Note: the PDK is modified. The flow below ran on IHP SG13G2 with a modified .lib file, in which the cells' delays, pin capacitances and power were randomly rescaled. The results are therefore not those of the original IHP SG13G2. The other PDK files (.lef, .gds, wire RC) are unchanged.

<file path="src/rtl/cpu_pkg.sv">
// cpu_pkg: opcode encoding shared with the ALU and the execute FSM state type.
package cpu_pkg;
    localparam logic [2:0] OP_ADD = 3'b000;
    localparam logic [2:0] OP_SUB = 3'b001;
    localparam logic [2:0] OP_AND = 3'b010;
    localparam logic [2:0] OP_OR  = 3'b011;
    localparam logic [2:0] OP_XOR = 3'b100;
    localparam logic [2:0] OP_NOT = 3'b101;
    localparam logic [2:0] OP_SHL = 3'b110;
    localparam logic [2:0] OP_SHR = 3'b111;
    typedef enum logic [1:0] {IDLE, READ, EXEC, WB} state_t;
endpackage

</file>
<file path="src/rtl/cpu_regfile.sv">
// cpu_regfile: NREGS x WIDTH register file, two operand reads, debug read, one sync write.
module cpu_regfile #(
    parameter int WIDTH = 4,
    parameter int NREGS = 4,
    localparam int RAW = $clog2(NREGS)
) (
    input  logic             clk,
    input  logic             rst,
    input  logic             we,
    input  logic [RAW-1:0]   waddr,
    input  logic [WIDTH-1:0] wdata,
    input  logic [RAW-1:0]   raddr_a,
    input  logic [RAW-1:0]   raddr_b,
    input  logic [RAW-1:0]   dbg_addr,
    output logic [WIDTH-1:0] rdata_a,
    output logic [WIDTH-1:0] rdata_b,
    output logic [WIDTH-1:0] dbg_data
);
    logic [WIDTH-1:0] mem [NREGS];
    always_ff @(posedge clk) begin
        if (rst) begin
            for (int i = 0; i < NREGS; i++) mem[i] <= '0;
        end else if (we) begin
            mem[waddr] <= wdata;
        end
    end
    assign rdata_a  = mem[raddr_a];
    assign rdata_b  = mem[raddr_b];
    assign dbg_data = mem[dbg_addr];
endmodule

</file>
<file path="src/rtl/cpu_exec_ctrl.sv">
// cpu_exec_ctrl: multi-cycle execute controller driving the ALU and writing results back.
module cpu_exec_ctrl
    import cpu_pkg::*;
#(
    parameter int WIDTH = 4,
    parameter int NREGS = 4,
    localparam int RAW = $clog2(NREGS)
) (
    input  logic             clk,
    input  logic             rst,
    input  logic             instr_valid,
    output logic             instr_ready,
    input  logic             instr_is_ldi,
    input  logic [2:0]       instr_op,
    input  logic [RAW-1:0]   instr_rd,
    input  logic [RAW-1:0]   instr_rs1,
    input  logic [RAW-1:0]   instr_rs2,
    input  logic [WIDTH-1:0] instr_imm,
    output logic [WIDTH-1:0] alu_a,
    output logic [WIDTH-1:0] alu_b,
    output logic [2:0]       alu_op,
    input  logic [WIDTH-1:0] alu_result,
    input  logic             alu_zero,
    input  logic             alu_carry,
    output logic             flag_z,
    output logic             flag_c,
    output logic             wb_valid,
    output logic [RAW-1:0]   wb_rd,
    output logic [WIDTH-1:0] wb_data,
    input  logic [RAW-1:0]   dbg_addr,
    output logic [WIDTH-1:0] dbg_data
);
    state_t           state;
    logic             is_ldi_q;
    logic [2:0]       op_q;
    logic [RAW-1:0]   rd_q, rs1_q, rs2_q;
    logic [WIDTH-1:0] imm_q, res_q, rd_a, rd_b;
    logic             z_q, c_q;

    assign instr_ready = (state == IDLE) && !rst;
    assign wb_valid    = state == WB;
    assign wb_rd       = rd_q;
    assign wb_data     = is_ldi_q ? imm_q : res_q;

    cpu_regfile #(.WIDTH(WIDTH), .NREGS(NREGS)) u_regfile (
        .clk      (clk),
        .rst      (rst),
        .we       (wb_valid),
        .waddr    (rd_q),
        .wdata    (wb_data),
        .raddr_a  (rs1_q),
        .raddr_b  (rs2_q),
        .dbg_addr (dbg_addr),
        .rdata_a  (rd_a),
        .rdata_b  (rd_b),
        .dbg_data (dbg_data)
    );

    always_ff @(posedge clk) begin
        if (rst) begin
            state    <= IDLE;
            alu_a    <= '0;
            alu_b    <= '0;
            alu_op   <= OP_ADD;
            flag_z   <= 1'b0;
            flag_c   <= 1'b0;
            is_ldi_q <= 1'b0;
            op_q     <= OP_ADD;
            rd_q     <= '0;
            rs1_q    <= '0;
            rs2_q    <= '0;
            imm_q    <= '0;
            res_q    <= '0;
            z_q      <= 1'b0;
            c_q      <= 1'b0;
        end else begin
            case (state)
                IDLE: if (instr_valid) begin
                    is_ldi_q <= instr_is_ldi;
                    op_q     <= instr_op;
                    rd_q     <= instr_rd;
                    rs1_q    <= instr_rs1;
                    rs2_q    <= instr_rs2;
                    imm_q    <= instr_imm;
                    state    <= instr_is_ldi ? WB : READ;
                end
                READ: begin
                    alu_a  <= rd_a;
                    alu_b  <= rd_b;
                    alu_op <= op_q;
                    state  <= EXEC;
                end
                EXEC: begin
                    res_q <= alu_result;
                    z_q   <= alu_zero;
                    c_q   <= alu_carry;
                    state <= WB;
                end
                WB: begin
                    if (!is_ldi_q) begin
                        flag_z <= z_q;
                        flag_c <= c_q;
                    end
                    state <= IDLE;
                end
            endcase
        end
    end
endmodule
</file>
<file path="config.mk">
export PLATFORM = ihp-sg13g2
export DESIGN_NAME = cpu_exec_ctrl
export DESIGN_NICKNAME = d
export VERILOG_FILES = /design/src/rtl/cpu_pkg.sv /design/src/rtl/cpu_regfile.sv /design/src/rtl/cpu_exec_ctrl.sv
export SDC_FILE = /design/constraint.sdc
export NUM_CORES = 1
export LEC_CHECK = 0
export BUFFER_PORTS_ARGS = -buffer_cell sg13g2_buf_4
export CAP_MARGIN = 15
export CORE_MARGIN = 25
export CORE_UTILIZATION = 30
export DETAILED_ROUTE_END_ITERATION = 16
export LIB_FILES = /design/modified/sg13g2_stdcell_typ_1p20V_25C.lib
export PLACE_DENSITY = 0.51
export SLEW_MARGIN = 20
export SYNTH_ARGS = -nofsm -noshare
export SYNTH_HDL_FRONTEND = slang
export SYNTH_SLANG_ARGS = --single-unit
</file>
<file path="constraint.sdc">
create_clock -name clk -period 1.7 [get_ports clk]
set_clock_uncertainty 0.05 [all_clocks]
set_input_delay 0.34 -clock clk [delete_from_list [all_inputs] [get_ports clk]]
set_output_delay 0.34 -clock clk [all_outputs]
set_load 0.03 [all_outputs]
</file>
<file path="ihp-sg13g2_excerpts/config.mk">
# Excerpt of ihp-sg13g2/config.mk
# A value set with ?= is a default, which the design's own settings replace.
export DONT_USE_CELLS += \
sg13g2_lgcp_1 \
sg13g2_sighold \
sg13g2_slgcp_1 \
sg13g2_dfrbp_2
export CORE_MARGIN ?= 17.5
export PLACE_DENSITY ?= 0.65
export MIN_ROUTING_LAYER    ?= Metal2
export MAX_ROUTING_LAYER    ?= Metal5
</file>
<file path="ihp-sg13g2_excerpts/tech.lef">
# Excerpt of ihp-sg13g2/lef/sg13g2_tech.lef
LAYER Metal1
  TYPE ROUTING ;
  DIRECTION HORIZONTAL ;
  PITCH 0.42 ;
  WIDTH 0.16 ;
END Metal1
LAYER Metal2
  TYPE ROUTING ;
  DIRECTION VERTICAL ;
  PITCH 0.48 ;
  WIDTH 0.20 ;
END Metal2
LAYER Metal3
  TYPE ROUTING ;
  DIRECTION HORIZONTAL ;
  PITCH 0.42 ;
  WIDTH 0.20 ;
END Metal3
LAYER Metal4
  TYPE ROUTING ;
  DIRECTION VERTICAL ;
  PITCH 0.48 ;
  WIDTH 0.20 ;
END Metal4
LAYER Metal5
  TYPE ROUTING ;
  DIRECTION HORIZONTAL ;
  PITCH 0.42 ;
  WIDTH 0.20 ;
END Metal5
# Excerpt of ihp-sg13g2/lef/sg13g2_stdcell.lef
SITE CoreSite
  CLASS CORE ;
  SIZE 0.48 BY 3.78 ;
END CoreSite
</file>
<file path="ihp-sg13g2_excerpts/setRC.tcl">
# Excerpt of ihp-sg13g2/setRC.tcl
# kohm/um and pF/um, for estimates until the routed wires are extracted.
set_layer_rc -layer Metal2 -resistance 2.53519E-03 -capacitance 1.69121E-04
set_layer_rc -layer Metal3 -resistance 1.54329E-03 -capacitance 1.82832E-04
set_layer_rc -layer Metal4 -resistance 6.31424E-04 -capacitance 1.66454E-04
set_layer_rc -layer Metal5 -resistance 6.84051E-04 -capacitance 8.57431E-05
set_wire_rc -signal -resistance 2.07259E-03 -capacitance 1.73072E-04
set_wire_rc -clock -resistance 2.48603E-03 -capacitance 1.44812E-04
</file>
<file path="ihp-sg13g2_excerpts/modified/cells.lib">
/* Modified .lib (not the original IHP SG13G2 values) */
/* An excerpt, not the whole library; the values are the modified ones that the flow read. Cells:
   for some kinds of gate, the type with the most total area after synthesis of the first run. Some
   cells of the worst setup path after synthesis of the first run are included. Delay tables are
   given for some arcs of that path, cut to the rows and columns near its slews and loads. Further
   tables are examples, with their first few index points only. Everything else is left out. */
/* /design/modified/sg13g2_stdcell_typ_1p20V_25C.lib (modified) */
library (sg13g2_stdcell_typ_1p20V_25C) {
  delay_model : table_lookup;
  capacitive_load_unit (1,pf);
  leakage_power_unit : "1pW";
  time_unit : "1ns";
  voltage_unit : "1V";
  nom_voltage : 1.2;
  power_lut_template (POWER_7x7ds1) {
    variable_1 : input_transition_time;
    variable_2 : total_output_net_capacitance;
  }
  lu_table_template (TIMING_DELAY_7x7ds1) {
    variable_1 : input_net_transition;
    variable_2 : total_output_net_capacitance;
  }
  power_lut_template (passive_POWER_7x1ds1) {
    variable_1 : input_transition_time;
  }
  cell (sg13g2_a21oi_1) {
    area : 9.072;
    cell_leakage_power : 67.5414;
    pin (Y) {
      direction : "output";
      function : "!((A1*A2)+B1)";
      timing () {
        related_pin : "A1";
        timing_sense : negative_unate;
        timing_type : combinational;
        cell_rise (TIMING_DELAY_7x7ds1) {
          index_1 ("0.0186, 0.0966, 0.174");
          index_2 ("0.001, 0.0234");
          values ( \
            "0.07834, 0.298434", \
            "0.121322, 0.352641", \
            "0.14485, 0.398215" \
          );
        }
      }
      internal_power () {
        related_pin : "B1";
        rise_power (POWER_7x7ds1) {
          index_1 ("0.0186, 0.0966");
          index_2 ("0.001, 0.0234, 0.039");
          values ( \
            "0.00163154, 0.00195706, 0.00192703", \
            "0.00158829, 0.00177601, 0.00181095" \
          );
        }
      }
    }
    pin (A1) {
      direction : "input";
      capacitance : 0.00310434;
      rise_capacitance : 0.0030755;
      fall_capacitance : 0.00313318;
    }
    pin (A2) {
      direction : "input";
      capacitance : 0.00314097;
      rise_capacitance : 0.00318869;
      fall_capacitance : 0.00309325;
    }
    pin (B1) {
      direction : "input";
      capacitance : 0.00296464;
      rise_capacitance : 0.00303726;
      fall_capacitance : 0.00289202;
    }
  }
  cell (sg13g2_and4_1) {
    area : 14.5152;
    cell_leakage_power : 112.413;
    pin (X) {
      direction : "output";
      function : "(A*B*C*D)";
      timing () {
        related_pin : "A";
        timing_sense : positive_unate;
        timing_type : combinational;
        cell_rise (TIMING_DELAY_7x7ds1) {
          index_1 ("0.0186, 0.0966");
          index_2 ("0.001, 0.0234");
          values ( \
            "0.169537, 0.293009", \
            "0.214351, 0.338845" \
          );
        }
      }
    }
    pin (A) {
      direction : "input";
      capacitance : 0.00244086;
      rise_capacitance : 0.00242709;
      fall_capacitance : 0.00245463;
    }
    pin (B) {
      direction : "input";
      capacitance : 0.00257066;
      rise_capacitance : 0.00260617;
      fall_capacitance : 0.00253515;
    }
    pin (C) {
      direction : "input";
      capacitance : 0.00256593;
      rise_capacitance : 0.00261102;
      fall_capacitance : 0.00252083;
    }
    pin (D) {
      direction : "input";
      capacitance : 0.00257412;
      rise_capacitance : 0.00262894;
      fall_capacitance : 0.0025193;
    }
  }
  cell (sg13g2_buf_1) {
    area : 7.2576;
    cell_leakage_power : 65.087;
    pin (X) {
      direction : "output";
      function : "A";
      timing () {
        related_pin : "A";
        timing_sense : positive_unate;
        timing_type : combinational;
        cell_fall (TIMING_DELAY_7x7ds1) {
          index_1 ("0.0186, 0.0966");
          index_2 ("0.001, 0.0234, 0.039");
          values ( \
            "0.0574411, 0.117601, 0.155624", \
            "0.0931746, 0.154928, 0.193023" \
          );
        }
      }
    }
    pin (A) {
      direction : "input";
      capacitance : 0.00192388;
      rise_capacitance : 0.00194882;
      fall_capacitance : 0.00189894;
    }
  }
  cell (sg13g2_buf_2) {
    area : 9.072;
    pin (X) {
      direction : "output";
      function : "A";
      timing () {
        related_pin : "A";
        timing_sense : positive_unate;
        timing_type : combinational;
        cell_fall (TIMING_DELAY_7x7ds1) {
          index_1 ("0.0186, 0.0966, 0.174");
          index_2 ("0.001, 0.0468, 0.078");
          values ( \
            "0.066542, 0.133599, 0.1719", \
            "0.106088, 0.174562, 0.212955", \
            "0.132088, 0.202639, 0.241198" \
          );
        }
      }
    }
    pin (A) {
      direction : "input";
      capacitance : 0.00222637;
      rise_capacitance : 0.00226355;
      fall_capacitance : 0.00218919;
    }
  }
  cell (sg13g2_dfrbpq_1) {
    area : 48.9888;
    cell_leakage_power : 250.153;
    pin (Q) {
      direction : "output";
      function : "IQ";
      timing () {
        related_pin : "CLK";
        timing_sense : non_unate;
        timing_type : rising_edge;
        cell_rise (TIMING_DELAY_7x7ds1) {
          index_1 ("0.0186, 0.0966, 0.174");
          index_2 ("0.001, 0.0234");
          values ( \
            "0.187574, 0.265867", \
            "0.23266, 0.311642", \
            "0.263462, 0.3423" \
          );
        }
      }
    }
    pin (CLK) {
      direction : "input";
      capacitance : 0.00229883;
      rise_capacitance : 0.00246456;
      fall_capacitance : 0.00210549;
      internal_power () {
        rise_power (passive_POWER_7x1ds1) {
          index_1 ("0.0186, 0.0966, 0.174");
          values ( \
            "0.00729089, 0.00703593, 0.00705335" \
          );
        }
      }
    }
    pin (D) {
      direction : "input";
      capacitance : 0.00117828;
      rise_capacitance : 0.00116991;
      fall_capacitance : 0.00118667;
    }
    pin (RESET_B) {
      direction : "input";
      capacitance : 0.00422193;
      rise_capacitance : 0.00423017;
      fall_capacitance : 0.00421506;
    }
    ff (IQ,IQN) {
      clear : "RESET_B'";
      clocked_on : "CLK";
      next_state : "D";
    }
  }
  cell (sg13g2_inv_2) {
    area : 7.2576;
    cell_leakage_power : 95.7266;
    pin (Y) {
      direction : "output";
      function : "!(A)";
      timing () {
        related_pin : "A";
        timing_sense : negative_unate;
        timing_type : combinational;
        cell_rise (TIMING_DELAY_7x7ds1) {
          index_1 ("0.0186, 0.0966");
          index_2 ("0.001, 0.0468, 0.078");
          values ( \
            "0.0345119, 0.162703, 0.24617", \
            "0.0649706, 0.244562, 0.331375" \
          );
        }
      }
    }
    pin (A) {
      direction : "input";
      capacitance : 0.00482365;
      rise_capacitance : 0.00490994;
      fall_capacitance : 0.00473735;
    }
  }
  cell (sg13g2_mux4_1) {
    area : 38.1024;
    cell_leakage_power : 292.934;
    pin (X) {
      direction : "output";
      function : "(A0*(!S0*!S1))+(A1*(S0*!S1))+(A2*(!S0*S1))+(A3*(S0*S1))";
      timing () {
        related_pin : "A0";
        timing_sense : positive_unate;
        timing_type : combinational;
        cell_rise (TIMING_DELAY_7x7ds1) {
          index_1 ("0.0186, 0.0966, 0.174");
          index_2 ("0.001, 0.0234");
          values ( \
            "0.148492, 0.234549", \
            "0.184082, 0.270284", \
            "0.213843, 0.301069" \
          );
        }
      }
      internal_power () {
        related_pin : "S1";
        rise_power (POWER_7x7ds1) {
          index_1 ("0.0186, 0.0966, 0.174");
          index_2 ("0.001, 0.0234");
          values ( \
            "0.00736211, 0.00765831", \
            "0.00765257, 0.00801135", \
            "0.0079218, 0.00819316" \
          );
        }
      }
    }
    pin (A0) {
      direction : "input";
      capacitance : 0.00217027;
      rise_capacitance : 0.00220419;
      fall_capacitance : 0.00213636;
    }
    pin (A1) {
      direction : "input";
      capacitance : 0.0021526;
      rise_capacitance : 0.00218443;
      fall_capacitance : 0.00212077;
    }
    pin (A2) {
      direction : "input";
      capacitance : 0.00216922;
      rise_capacitance : 0.00220178;
      fall_capacitance : 0.00213665;
    }
    pin (A3) {
      direction : "input";
      capacitance : 0.00221739;
      rise_capacitance : 0.00224904;
      fall_capacitance : 0.00218573;
    }
    pin (S0) {
      direction : "input";
      capacitance : 0.00643405;
      rise_capacitance : 0.00766791;
      fall_capacitance : 0.00520018;
    }
    pin (S1) {
      direction : "input";
      capacitance : 0.00391408;
      rise_capacitance : 0.00395717;
      fall_capacitance : 0.00387098;
    }
  }
  cell (sg13g2_nand2_1) {
    area : 7.2576;
    cell_leakage_power : 54.4346;
    pin (Y) {
      direction : "output";
      function : "!(A*B)";
      timing () {
        related_pin : "A";
        timing_sense : negative_unate;
        timing_type : combinational;
        cell_rise (TIMING_DELAY_7x7ds1) {
          index_1 ("0.0186, 0.0966");
          index_2 ("0.001, 0.0234, 0.039");
          values ( \
            "0.0254442, 0.0972835, 0.145708", \
            "0.0489503, 0.145055, 0.195206" \
          );
        }
      }
    }
    pin (A) {
      direction : "input";
      capacitance : 0.00230874;
      rise_capacitance : 0.00234211;
      fall_capacitance : 0.00227538;
    }
    pin (B) {
      direction : "input";
      capacitance : 0.0023825;
      rise_capacitance : 0.00247682;
      fall_capacitance : 0.00228816;
    }
  }
  cell (sg13g2_nor2_1) {
    area : 7.2576;
    pin (Y) {
      direction : "output";
      function : "!(A+B)";
      timing () {
        related_pin : "A";
        timing_sense : negative_unate;
        timing_type : combinational;
        cell_rise (TIMING_DELAY_7x7ds1) {
          index_1 ("0.0966, 0.174");
          index_2 ("0.001, 0.0234, 0.039, 0.0648");
          values ( \
            "0.104977, 0.326464, 0.470594, 0.708646", \
            "0.125549, 0.369914, 0.515882, 0.75409" \
          );
        }
      }
    }
    pin (A) {
      direction : "input";
      capacitance : 0.00316231;
      rise_capacitance : 0.00313267;
      fall_capacitance : 0.00319195;
    }
    pin (B) {
      direction : "input";
      capacitance : 0.00303582;
      rise_capacitance : 0.00311248;
      fall_capacitance : 0.00295915;
    }
  }
  cell (sg13g2_nor2b_1) {
    area : 9.072;
    cell_leakage_power : 54.7084;
    pin (Y) {
      direction : "output";
      function : "!(A+!B_N)";
    }
    pin (A) {
      direction : "input";
      capacitance : 0.00304042;
      rise_capacitance : 0.00311728;
      fall_capacitance : 0.00296356;
    }
    pin (B_N) {
      direction : "input";
      capacitance : 0.00235657;
      rise_capacitance : 0.00238798;
      fall_capacitance : 0.00232517;
    }
  }
  cell (sg13g2_o21ai_1) {
    area : 9.072;
    cell_leakage_power : 50.656;
    pin (Y) {
      direction : "output";
      function : "!((A1+A2)*B1)";
      timing () {
        related_pin : "A1";
        timing_sense : negative_unate;
        timing_type : combinational;
        cell_rise (TIMING_DELAY_7x7ds1) {
          index_1 ("0.0186, 0.0966");
          index_2 ("0.001, 0.0234, 0.039");
          values ( \
            "0.0975886, 0.326495, 0.483237", \
            "0.139209, 0.373807, 0.530961" \
          );
        }
      }
    }
    pin (A1) {
      direction : "input";
      capacitance : 0.00340527;
      rise_capacitance : 0.00349882;
      fall_capacitance : 0.00331171;
    }
    pin (A2) {
      direction : "input";
      capacitance : 0.00337401;
      rise_capacitance : 0.00356282;
      fall_capacitance : 0.0031852;
    }
    pin (B1) {
      direction : "input";
      capacitance : 0.00324173;
      rise_capacitance : 0.00333262;
      fall_capacitance : 0.00315084;
    }
  }
  cell (sg13g2_or2_1) {
    area : 9.072;
    cell_leakage_power : 79.2775;
    pin (X) {
      direction : "output";
      function : "(A+B)";
      timing () {
        related_pin : "A";
        timing_sense : positive_unate;
        timing_type : combinational;
        cell_rise (TIMING_DELAY_7x7ds1) {
          index_1 ("0.0186, 0.0966, 0.174");
          index_2 ("0.001, 0.0234");
          values ( \
            "0.0732767, 0.159043", \
            "0.12159, 0.208036", \
            "0.152746, 0.240323" \
          );
        }
      }
    }
    pin (A) {
      direction : "input";
      capacitance : 0.00237;
      rise_capacitance : 0.00236093;
      fall_capacitance : 0.00237906;
    }
    pin (B) {
      direction : "input";
      capacitance : 0.00220524;
      rise_capacitance : 0.002255;
      fall_capacitance : 0.00215546;
    }
  }
  cell (sg13g2_tiehi) {
    area : 7.2576;
    cell_leakage_power : 50.5175;
    pin (L_HI) {
      direction : "output";
      function : "1";
    }
  }
}
</file>
(results with the modified .lib)
# After elaboration in Yosys (flattened, before gate mapping)
# Memories as Yosys holds them, arrays and structs flattened. A register that Yosys moved wholly into a read port is not among the register bits.
# Index checks and enable logic that the tools add are counted.
# op_classes
reduce_logical,6
muxes,12
bitwise_logic,1
n_eq_ne,4
# op_table
operator,n
2-to-1 mux 4 bit,2
case mux 2 bit (4 select lines),1
2-to-1 mux 1 bit,6
2-to-1 mux 2 bit,3
== test 2 bit (second input constant),2
AND reduction 2 bit,2
OR reduction 4 bit,1
== test 2 x 1 -> 1 bit (second input constant),1
zero test 2 bit,1
inequality test 2 bit (second input constant),1
logical AND 1 bit,1
zero test 1 bit,1
inverter 1 bit,1
# totals
out_inout_bits,25
ram_bits,16
elab_cells,37
regBits,27
mem_count,1
in_bits,25
# memory_table
memory,words,width,rd,rd_clocked_by_memory_dff,wr,line,rtl
u_regfile.mem,4,4,3,2,4,cpu_regfile.sv:19,logic [WIDTH-1:0] mem [NREGS];

# Depth between registers and ports, before layout
# Gate-level depths: netlist of the first run.
# logic_depth
word_depth,6
ltp_mapped,5
ltp_nobuf,3

# Hierarchy
# From an unflattened synthesis of the first run, not the netlist that was laid out.
# hier_totals
cells_unflattened,245
hier_area_um2,4795.5
# by_module_without_submodules
module,area_each_um2,n_inst,cells_each,seq_area_each_um2
cpu_exec_ctrl,2977.4,1,165,1714.6
cpu_regfile,1818.0,1,80,783.8

# Worst setup path before layout of the first run
# Ideal clock, no wire load.
# synth_path
path_type,in2out
from,in rst
to,out instr_ready
t_arrival_ns,0.979
stages,3
setup_slack_ns,0.331
t_required_ns,1.310
path_buffers,2
path_cell_list,buf_2 > buf_1 > nor2_1
# synth_via
elab_chain_len,2
# synth_lines
item,line,rtl
start: declaration,cpu_exec_ctrl.sv:10,"input logic rst,"
zero test 1 bit,cpu_exec_ctrl.sv:40,assign instr_ready = (state == IDLE) && !rst;
logical AND 1 bit,cpu_exec_ctrl.sv:40,
end: declaration,cpu_exec_ctrl.sv:12,"output logic instr_ready,"
# No other way between the ends.

# Final worst setup path of the first run
# layout_path
from,reg state[0]
to,out instr_ready
# layout_via
elab_chain_len,2
# layout_lines
item,line,rtl
start: declaration,cpu_exec_ctrl.sv:33,state_t state;
start signal: assignment,cpu_exec_ctrl.sv:85,state <= instr_is_ldi ? WB : READ;
zero test 2 bit,cpu_exec_ctrl.sv:40,
logical AND 1 bit,cpu_exec_ctrl.sv:40,
# No other way between the ends.

# The excerpt's cells in the synthesized netlist of the first run
# synth_cell_usage
cell_type,n,total_area_um2
dfrbpq_1,51,2498.4
mux4_1,12,457.2
a21oi_1,32,290.3
nand2_1,34,246.8
nor2b_1,16,145.2
o21ai_1,14,127.0
buf_1,10,72.6
nor2_1,10,72.6
buf_2,5,45.4
and4_1,1,14.5
or2_1,1,9.1
inv_2,1,7.3
tiehi,1,7.3
other types (14),54,754.8
total,242,4748.3

# Cell delays on the worst setup path before layout of the first run
# Ideal clock, no wire load.
# synth_path_start
path_type,in2out
port_arrival_ns,0.3400
# synth_arcs
cell_type,pins,edges,input_slew_ns,fanout,load_cap_pF,arc_delay_ns
buf_2,A to X,fall to fall,0.0000,9,0.0271,0.0951
buf_1,A to X,fall to fall,0.0579,10,0.0294,0.1509
nor2_1,A to Y,fall to rise,0.1066,1,0.0300,0.3932
# synth_path_end
t_arrival_ns,0.9792
t_required_ns,1.3100
setup_slack_ns,0.3308

(results with the modified .lib)
==> results of run 1 <==
[synthesized netlist by cell type (all sizes together)]
library cell	count	area, µm²
buf	19	216
mux2	18	327
and4	1	14.5
nand3	16	145
nand4	1	10.9
nor2b	16	145
nor2	12	94.3
inv	2	12.7
nand3b	1	12.7
tiehi	1	7.26
a21oi	32	290
nand2b	2	18.1
and3	1	12.7
or2	1	9.07
nor3	7	92.5
and2	1	10.9
o21ai	14	127
dfrbpq	51	2500
mux4	12	457
nand2	34	247
[worst max-delay path by stage]
stage | slack, ps | depth (start not counted) | end | start
floorplan | 330 | 3 | instr_ready | rst
finish | 130 | 4 | instr_ready | state[0]$_SDFFE_PP0P_
global route | 30 | 4 | instr_ready | state[0]$_SDFFE_PP0P_
detailed placement | 300 | 5 | rs1_q[1]$_SDFFE_PP0P_ | state[0]$_SDFFE_PP0P_
CTS | 30 | 4 | instr_ready | state[0]$_SDFFE_PP0P_
global placement | 300 | 4 | instr_ready | state[0]$_SDFFE_PP0P_
[final cells by class]
type                       count  area, µm²
sequential                    51       2500
fill                         968       9260
clock inverter                 5       27.2
multi-input combinational    169       2020
timing repair buffer          67        842
inverter                       2       12.7
tie                           51        370
clock buffer                   9        131
[sequential cells by signal, summed over array words and instances, names as in the netlist, 2 cells and up]
| name | flops |
|---|---|
| alu_a | 4 |
| alu_b | 4 |
| alu_op | 3 |
| imm_q | 4 |
| op_q | 3 |
| res_q | 4 |
| rs1_q | 2 |
| rs2_q | 2 |
| state | 2 |
| u_regfile.mem | 16 |
| wb_rd | 2 |
[where the power goes]
part | total (mW) | internal, mW | switching [mW]
Sequential | 1.12 | 1.10 | 0.0233
Combinational | 0.228 | 0.116 | 0.111
Clock | 0.457 | 0.217 | 0.240
[metal layers]
| layer | GRT usage (%) | vias to the layer above |
|---|---|---|
| Metal1 | - | 1073 |
| Metal5 | 0 | - |
| Metal3 | 7.16 | 15 |
| Metal4 | 0 | 2 |
| Metal2 | 10.0 | 811 |
[critical path: stages (launching register included)]
cell	delay, ps
dfrbpq_1	260
buf_1	160
or2_1	230
nor2_2	140
buf_4	160
[kinds of logic after synthesis]
logic type | Yosys count | share of synthesized area [%]
AO/OA/AOI/OAI | 46 | 8.79
buffers and inverters | 21 | 4.81
flip-flops | 51 | 52.6
multiplexers | 30 | 16.5
other | 1 | 0.153
AND/OR/NAND/NOR | 93 | 17.1
[metrics by stage]
step / hold slack (ps) / util (%) / instance area (µm²) / instances / total power [mW]
final: 251 / 38.9 / 5900 / 354 / 1.80
after global routing: 222 / 38.9 / 5900 / 354 / 1.90
after CTS: 234 / 38.9 / 5890 / 354 / 1.83
after detailed placement: 332 / 37.9 / 5740 / 340 / 1.37
after global placement: 320 / 37.9 / 5740 / 340 / 1.37
after floorplan: 306 / - / 5110 / 292 / 1.29
==> metrics.cfg, run 1 <==
[cts]
cts_resized=0
cts_root_buf=buf_4
hold_buffers=0
numCtsBuffers=9
tritoncts=built
clk_latency_ps=250
clock_sinks=51
cts_buffer_depth=2
htree_levels=3
clk_pin_slew_ps=50
post-cts-setup-buffers=0

[cells_and_area]
insertedDiodeCount=0
drive_gt1_share_pct=19.2
nets=376
final_common_cell=buf_4
most-common-layout-cells=58 x buf_4, 51 x dfrbpq_1, 51 x tiehi
area_growth_pct=24.2

[grt]
antenna_found_initial=0
grt.total_usage_pct=4.22
grt_max_degree=9
grt_pass1_wl_mm=14.2
grt_pass1_vias=2105
overflow=0

[route]
wl_metal2_mm=4.91
antenna_left=0
drcViolationCount=0
highest_layer=Metal5
wl_metal4_um=50
drt_wl_total_mm=9.10
wl_per_cell_um=25.7
firstDrtPassIters=4
vias=1901
drtIter0Drc=74
metal3_length_mm=4.14
vias_per_cell=5.37

[floorplan]
die_area_um2=30900
dieWidth_um=176
core_area_um2=15200
rows=32
initial_core_util_pct=31.3
taps=0
die_height_um=176
num_io_pins=50

[placed_design]
gp_congestion=0.491
place_hpwl_mm=7.40
pre_cts_slack_ps=299
port-buffer-count=49

[yosys]
ys_types=27
yosys_warnings=1
synthCells=242
syn_area_per_cell_um2=19.6
syn-cell-area_um2=4750
yosysSeqAreaShare_pct=52.6
ys_ff_latch=51

[worst_setup_path]
critPathRequiredTime_ps=1310
cp_max_fo=7
r2r-start=state[0]$_SDFFE_PP0P_
rrSetupSlack_ps=280
worstPathArrival_ps=1180
r2r_end=rs2_q[1]$_SDFFE_PP0P_
r2r_cells=5
cp-start-kind=flop
crit_type=flop to output port
cp-end-kind=output port

[timing]
setup_tns_ps=0
layout_setup_ws_ps=128
slew-limit-headroom_pct=85.0
setup_violations=0
hold_violations=0
slew_violations=0
fin_crit_ps=1570
fin_crit_sh_pct=92.5
grt_setup_unrepaired=no
tightest_slew_ps=376
drv_fanout=0
fmax_mhz=636

[power_and_ir_drop]
leakagePower_nw=500
ir_drop_v=0.00323
power.density_nw_per_um2=306

[min_path]
hp-start=rst
hold_path_end=is_ldi_q$_SDFFE_PP0P_
min_path_cells=2
hp-class=primary input to flop

[run_status]
outcome=complete, no violations

[run]
cap_violations=0

Power figures use the tool's default switching activity.
==> run 2: changes to the inputs <==
Settings changed: CTS_BUF_LIST from default to sg13g2_buf_16.
(results with the modified .lib)
==> run 2 against run 1 <==
Die area stayed put; sequential share of layout area decreased by 1.9 points; final area increased by 4.6%; critical path depth unchanged; sequential power barely moved.
==> metrics.cfg, run 2 (same netlist as run 1, synthesis figures left out) <==
[cts]
post-cts-setup-buffers=0  ; unchanged
tritoncts=built
htree_levels=3  ; unchanged
clock_sinks=51  ; unchanged
hold_buffers=0  ; unchanged
numCtsBuffers=9  ; unchanged
cts_buffer_depth=2  ; unchanged
cts_root_buf=buf_16
clk_latency_ps=170  ; -80 ps
cts_resized=0  ; unchanged
clk_pin_slew_ps=20  ; -30 ps

[timing]
slew-limit-headroom_pct=85.3  ; +0.25 points
slew_violations=0  ; unchanged
tightest_slew_ps=370  ; -6.38 ps
fin_crit_ps=1560  ; -16.1 ps
layout_setup_ws_ps=144  ; +16.1 ps
setup_tns_ps=0  ; unchanged
fmax_mhz=643  ; +1.0%
hold_violations=0  ; unchanged
setup_violations=0  ; unchanged
grt_setup_unrepaired=no
fin_crit_sh_pct=91.5  ; -0.95 points
drv_fanout=0  ; unchanged

[cells_and_area]
area_growth_pct=30.0
final_area_um2=6170  ; +4.6%
largest_register_ffs=16  ; unchanged
most-common-layout-cells=51 x dfrbpq_1, 51 x tiehi, 49 x buf_4
drive_gt1_share_pct=18.9  ; -0.28 points
nets=376  ; unchanged
insertedDiodeCount=0  ; unchanged
fin_cells=354  ; unchanged
regMostFlops=u_regfile.mem

[grt]
grt-busiest-layer=Metal2
use_metal3_pct=7.06  ; -0.10 points
use_metal2_pct=10.3  ; +0.29 points
grt_pass1_vias=2104  ; -0.048%
grt_pass1_wl_mm=14.2  ; about the same
grtUsagemetal4_pct=0  ; unchanged
grt_max_degree=9  ; unchanged
grt.total_usage_pct=4.26  ; +0.035 points
antenna_found_initial=0  ; unchanged
overflow=0  ; unchanged

[power_and_ir_drop]
power.density_nw_per_um2=407  ; +33%
leakagePower_nw=491  ; -1.9%
ir_drop_v=0.00551  ; +71%
power_mw=2.51  ; +39%

[route]
drcViolationCount=0  ; unchanged
firstDrtPassIters=4  ; unchanged
drt_wl_total_mm=9.18  ; +0.85%
vias=1920  ; +1.0%
vias_per_cell=5.42  ; +1.0%
drtIter0Drc=103  ; +39%
wl_per_cell_um=25.9  ; +0.85%
antenna_left=0  ; unchanged

[min_path]
hp-class=primary input to flop
min_path_cells=2  ; unchanged
hold_path_end=res_q[1]$_SDFFE_PP0P_
hp-start=rst

[floorplan]
taps=0  ; unchanged
num_io_pins=50  ; unchanged
die_area_um2=30900  ; unchanged
initial_core_util_pct=31.3  ; unchanged
dieWidth_um=176  ; unchanged
core_area_um2=15200  ; unchanged
die_height_um=176  ; unchanged
rows=32  ; unchanged

[placed_design]
port-buffer-count=49  ; unchanged
place_area_um2=5740  ; unchanged
place_hpwl_mm=7.40  ; unchanged
pre_cts_slack_ps=299  ; unchanged
gp_congestion=0.491  ; unchanged
dpl.cell_count=340  ; unchanged

[worst_setup_path]
r2r-start=state[0]$_SDFFE_PP0P_
rrSetupSlack_ps=310  ; +30 ps
cp-start-kind=flop
r2r_end=rs2_q[1]$_SDFFE_PP0P_
critPathRequiredTime_ps=1310  ; about the same
cp_max_fo=7  ; unchanged
crit_type=flop to output port
worstPathArrival_ps=1170  ; about the same
cp-end-kind=output port
r2r_cells=5  ; unchanged
cp-startpoint=state[0]$_SDFFE_PP0P_

[run]
cap_violations=0  ; unchanged

[run_status]
outcome=complete, no violations

-- run 2: changes by cell type in the layout (fill, tap and decap cells not counted) --
cell    change
buf_16      +9
buf_4       -9
nor2_1      +1
nor2_2      -1
-- run 2: cell type report --
| type | instances | area, µm² |
|---|---|---|
| inverters | 2 | 12.7 |
| flip-flops and latches | 51 | 2500 |
| fillers | 949 | 8980 |
| clock buffers | 9 | 408 |
| tie cells | 51 | 370 |
| clock inverters | 5 | 27.2 |
| repair buffers | 67 | 842 |
| multi-input cells | 169 | 2010 |
-- run 2: stage by stage --
stage | utilization (%) | hold slack [ps]
floorplan | - | 306
global placement | 37.9 | 320
detailed placement | 37.9 | 332
CTS | 40.7 | 315
global route | 40.7 | 329
finish | 40.7 | 326
-- run 2: routing by layer --
metal	vias up	wire, µm
Metal5	-	0
Metal4	0	112
Metal3	16	4180
Metal2	831	4890
Metal1	1073	-
-- run 2: how the worst max path moves through the flow --
stage          depth (start not counted)                    end  slack [ps]
6_report                               4            instr_ready         140
5_1_grt                                4            instr_ready          80
4_1_cts                                4            instr_ready         120
3_5_place_dp                           5  rs1_q[1]$_SDFFE_PP0P_         300
3_3_place_gp                           4            instr_ready         300
2_1_floorplan                          3            instr_ready         330
-- run 2: critical path, cell delays in order (launching register included) --
cell      delay (ps)
dfrbpq_1         240
buf_1            160
or2_1            220
nor2_1           190
buf_4            190
-- run 2: report_power, final --
part / switching (mW) / internal, mW
clock: 0.320 / 0.836
combinational: 0.111 / 0.116
sequential: 0.0235 / 1.10
total: 0.455 / 2.06
==> run 3: changes to the inputs <==
--- a/constraint.sdc
+++ b/constraint.sdc
@@ -4,2 +4,2 @@
 set_output_delay 0.34 -clock clk [all_outputs]
-set_load 0.03 [all_outputs]
+set_load 0.01 [all_outputs]
(results with the modified .lib)
==> run 3 against run 2 <==
Combinational power shrank 5%; global-route usage shrank 0.076 points; die area unchanged; power is 0.58% lower.
==> metrics.cfg, run 3 (same netlist as run 1, synthesis figures left out) <==
[power_and_ir_drop]
p_sw_mw=0.440  ; -3.1%
clkPwrFrac_pct=46.2  ; +0.2 points
switching_share_pct=17.6  ; -0.46 points
leakagePower_nw=491  ; about the same
power_mw=2.50  ; -0.58%
p_seq_share_pct=45.2  ; +0.3 points
internal_power_mw=2.06  ; about the same
power.density_nw_per_um2=405  ; -0.58%
pwr-share-comb_pct=8.6  ; -0.5 points
ir_drop_v=0.00719  ; +30%

[route]
antenna_left=0  ; unchanged
drcViolationCount=0  ; unchanged
vias=1896  ; -1.3%
wl_per_cell_um=26.0  ; +0.50%
vias_per_cell=5.36  ; -1.2%
firstDrtPassIters=4  ; unchanged
drtIter0Drc=92  ; -11%
drt_wl_total_mm=9.22  ; +0.50%

[floorplan]
core_area_um2=15200  ; unchanged
taps=0  ; unchanged
dieWidth_um=176  ; unchanged
rows=32  ; unchanged
die_area_um2=30900  ; unchanged
die_height_um=176  ; unchanged
initial_core_util_pct=31.3  ; unchanged
num_io_pins=50  ; unchanged

[cts]
hold_buffers=0  ; unchanged
numCtsBuffers=9  ; unchanged
clock_sinks=51  ; unchanged
cts_root_buf=buf_16
post-cts-setup-buffers=0  ; unchanged
tritoncts=built
cts_resized=0  ; unchanged
cts_buffer_depth=2  ; unchanged
clk_latency_ps=170  ; about the same
clk_pin_slew_ps=30  ; about the same
htree_levels=3  ; unchanged

[placed_design]
place_hpwl_mm=7.45  ; +0.67%
pre_cts_slack_ps=283  ; -16.0 ps
dpl.cell_count=340  ; unchanged
gp_congestion=0.489  ; -0.53%
port-buffer-count=49  ; unchanged

[run]
cap_violations=0  ; unchanged

[timing]
drv_fanout=0  ; unchanged
slew_violations=0  ; unchanged
fin_crit_sh_pct=83.9  ; -7.6 points
tightest_slew_ps=359  ; -10.5 ps
grt_setup_unrepaired=no
holdWs_ps=315  ; -10.5 ps
fin_crit_ps=1430  ; -130 ps
setup_tns_ps=0  ; unchanged
setup_violations=0  ; unchanged
hold_violations=0  ; unchanged
layout_setup_ws_ps=274  ; +130 ps
fmax_mhz=701  ; +9.1%
slew-limit-headroom_pct=85.7  ; +0.42 points

[worst_setup_path]
critPathRequiredTime_ps=1650  ; +340 ps
worstPathCellList=buf_1 > nor2_2 > buf_1 > nand3_1 > a21oi_1
crit_type=flop to flop
slowest_delay_ps=270  ; +30 ps
cp_max_fo=8  ; +1
cp-start-kind=flop
cp_slowest_cell=nor2_2
crit_path_frequent_cell=buf_1
cp-end-kind=flop
worstPathArrival_ps=1370  ; +200 ps

[cells_and_area]
drive_gt1_share_pct=18.9  ; unchanged
largest_register_ffs=16  ; unchanged
regMostFlops=u_regfile.mem
fin_cells=354  ; unchanged
nets=376  ; unchanged
most-common-layout-cells=51 x dfrbpq_1, 51 x tiehi, 49 x buf_4
multi_input_area_um2=2010  ; unchanged
regArea_um2=2500  ; unchanged
fillerInstances=956  ; +0.74%
insertedDiodeCount=0  ; unchanged
area_growth_pct=30.0  ; unchanged

[grt]
antenna_found_initial=0  ; unchanged
overflow=0  ; unchanged
grt_pass1_wl_mm=14.2  ; -0.46%
grt_max_degree=9  ; unchanged
grt.total_usage_pct=4.18  ; -0.076 points
grt_pass1_vias=2106  ; +0.095%

[run_status]
outcome=complete, no violations

[min_path]
hp-class=primary input to flop

-- run 3: cell counts in the layout (fill, tap and decap cells not counted) --
Identical to the previous run, type by type.
-- run 3: cell type report --
class                   count  share of cell area (%)
repair buffers             67                    13.6
clock buffers               9                    6.61
flip-flops and latches     51                    40.5
clock inverters             5                   0.441
inverters                   2                   0.206
tie cells                  51                    6.00
multi-input cells         169                    32.6
-- run 3: power by group through the flow --
stage,clock network [mW],logic (mW),registers [mW]
after floorplan,0,0.155,1.13
after CTS,1.18,0.220,1.13
after global placement,0,0.219,1.14
final,1.15,0.216,1.13
after global routing,1.22,0.241,1.13
after detailed placement,0,0.219,1.14
-- run 3: path summary, 6_finish.rpt --
| check | depth (start not counted) | from | slack, ps | endpoint |
|---|---|---|---|---|
| worst max-delay path | 5 | state[0]$_SDFFE_PP0P_ | 270 | rs2_q[1]$_SDFFE_PP0P_ |
| worst max register to register | 5 | state[0]$_SDFFE_PP0P_ | 270 | rs2_q[1]$_SDFFE_PP0P_ |
| worst min register to register | 2 | z_q$_SDFFE_PP0P_ | 330 | z_q$_SDFFE_PP0P_ |
| worst min-delay path | 2 | rst | 320 | is_ldi_q$_SDFFE_PP0P_ |
-- run 3: critical path, delay by kind of cell (launching register included) --
kind | cells | cell delay [ps]
AND/OR/NAND/NOR | 2 | 430
buffers and inverters | 2 | 380
flip-flops | 1 | 260
AO/OA/AOI/OAI | 1 | 150
-- run 3: stage by stage --
stage	util, %	area (µm²)
3_3_place_gp	37.9	5740
2_1_floorplan	-	5110
6_report	40.7	6170
4_1_cts	40.7	6170
5_1_grt	40.7	6170
3_5_place_dp	37.9	5740
-- run 3: routing by layer --
layer	global-route usage, %	wire length (µm)	vias to the layer above
Metal5	0	0	-
Metal4	0	11	0
Metal3	6.95	4130	6
Metal2	10.1	5080	818
Metal1	-	-	1072
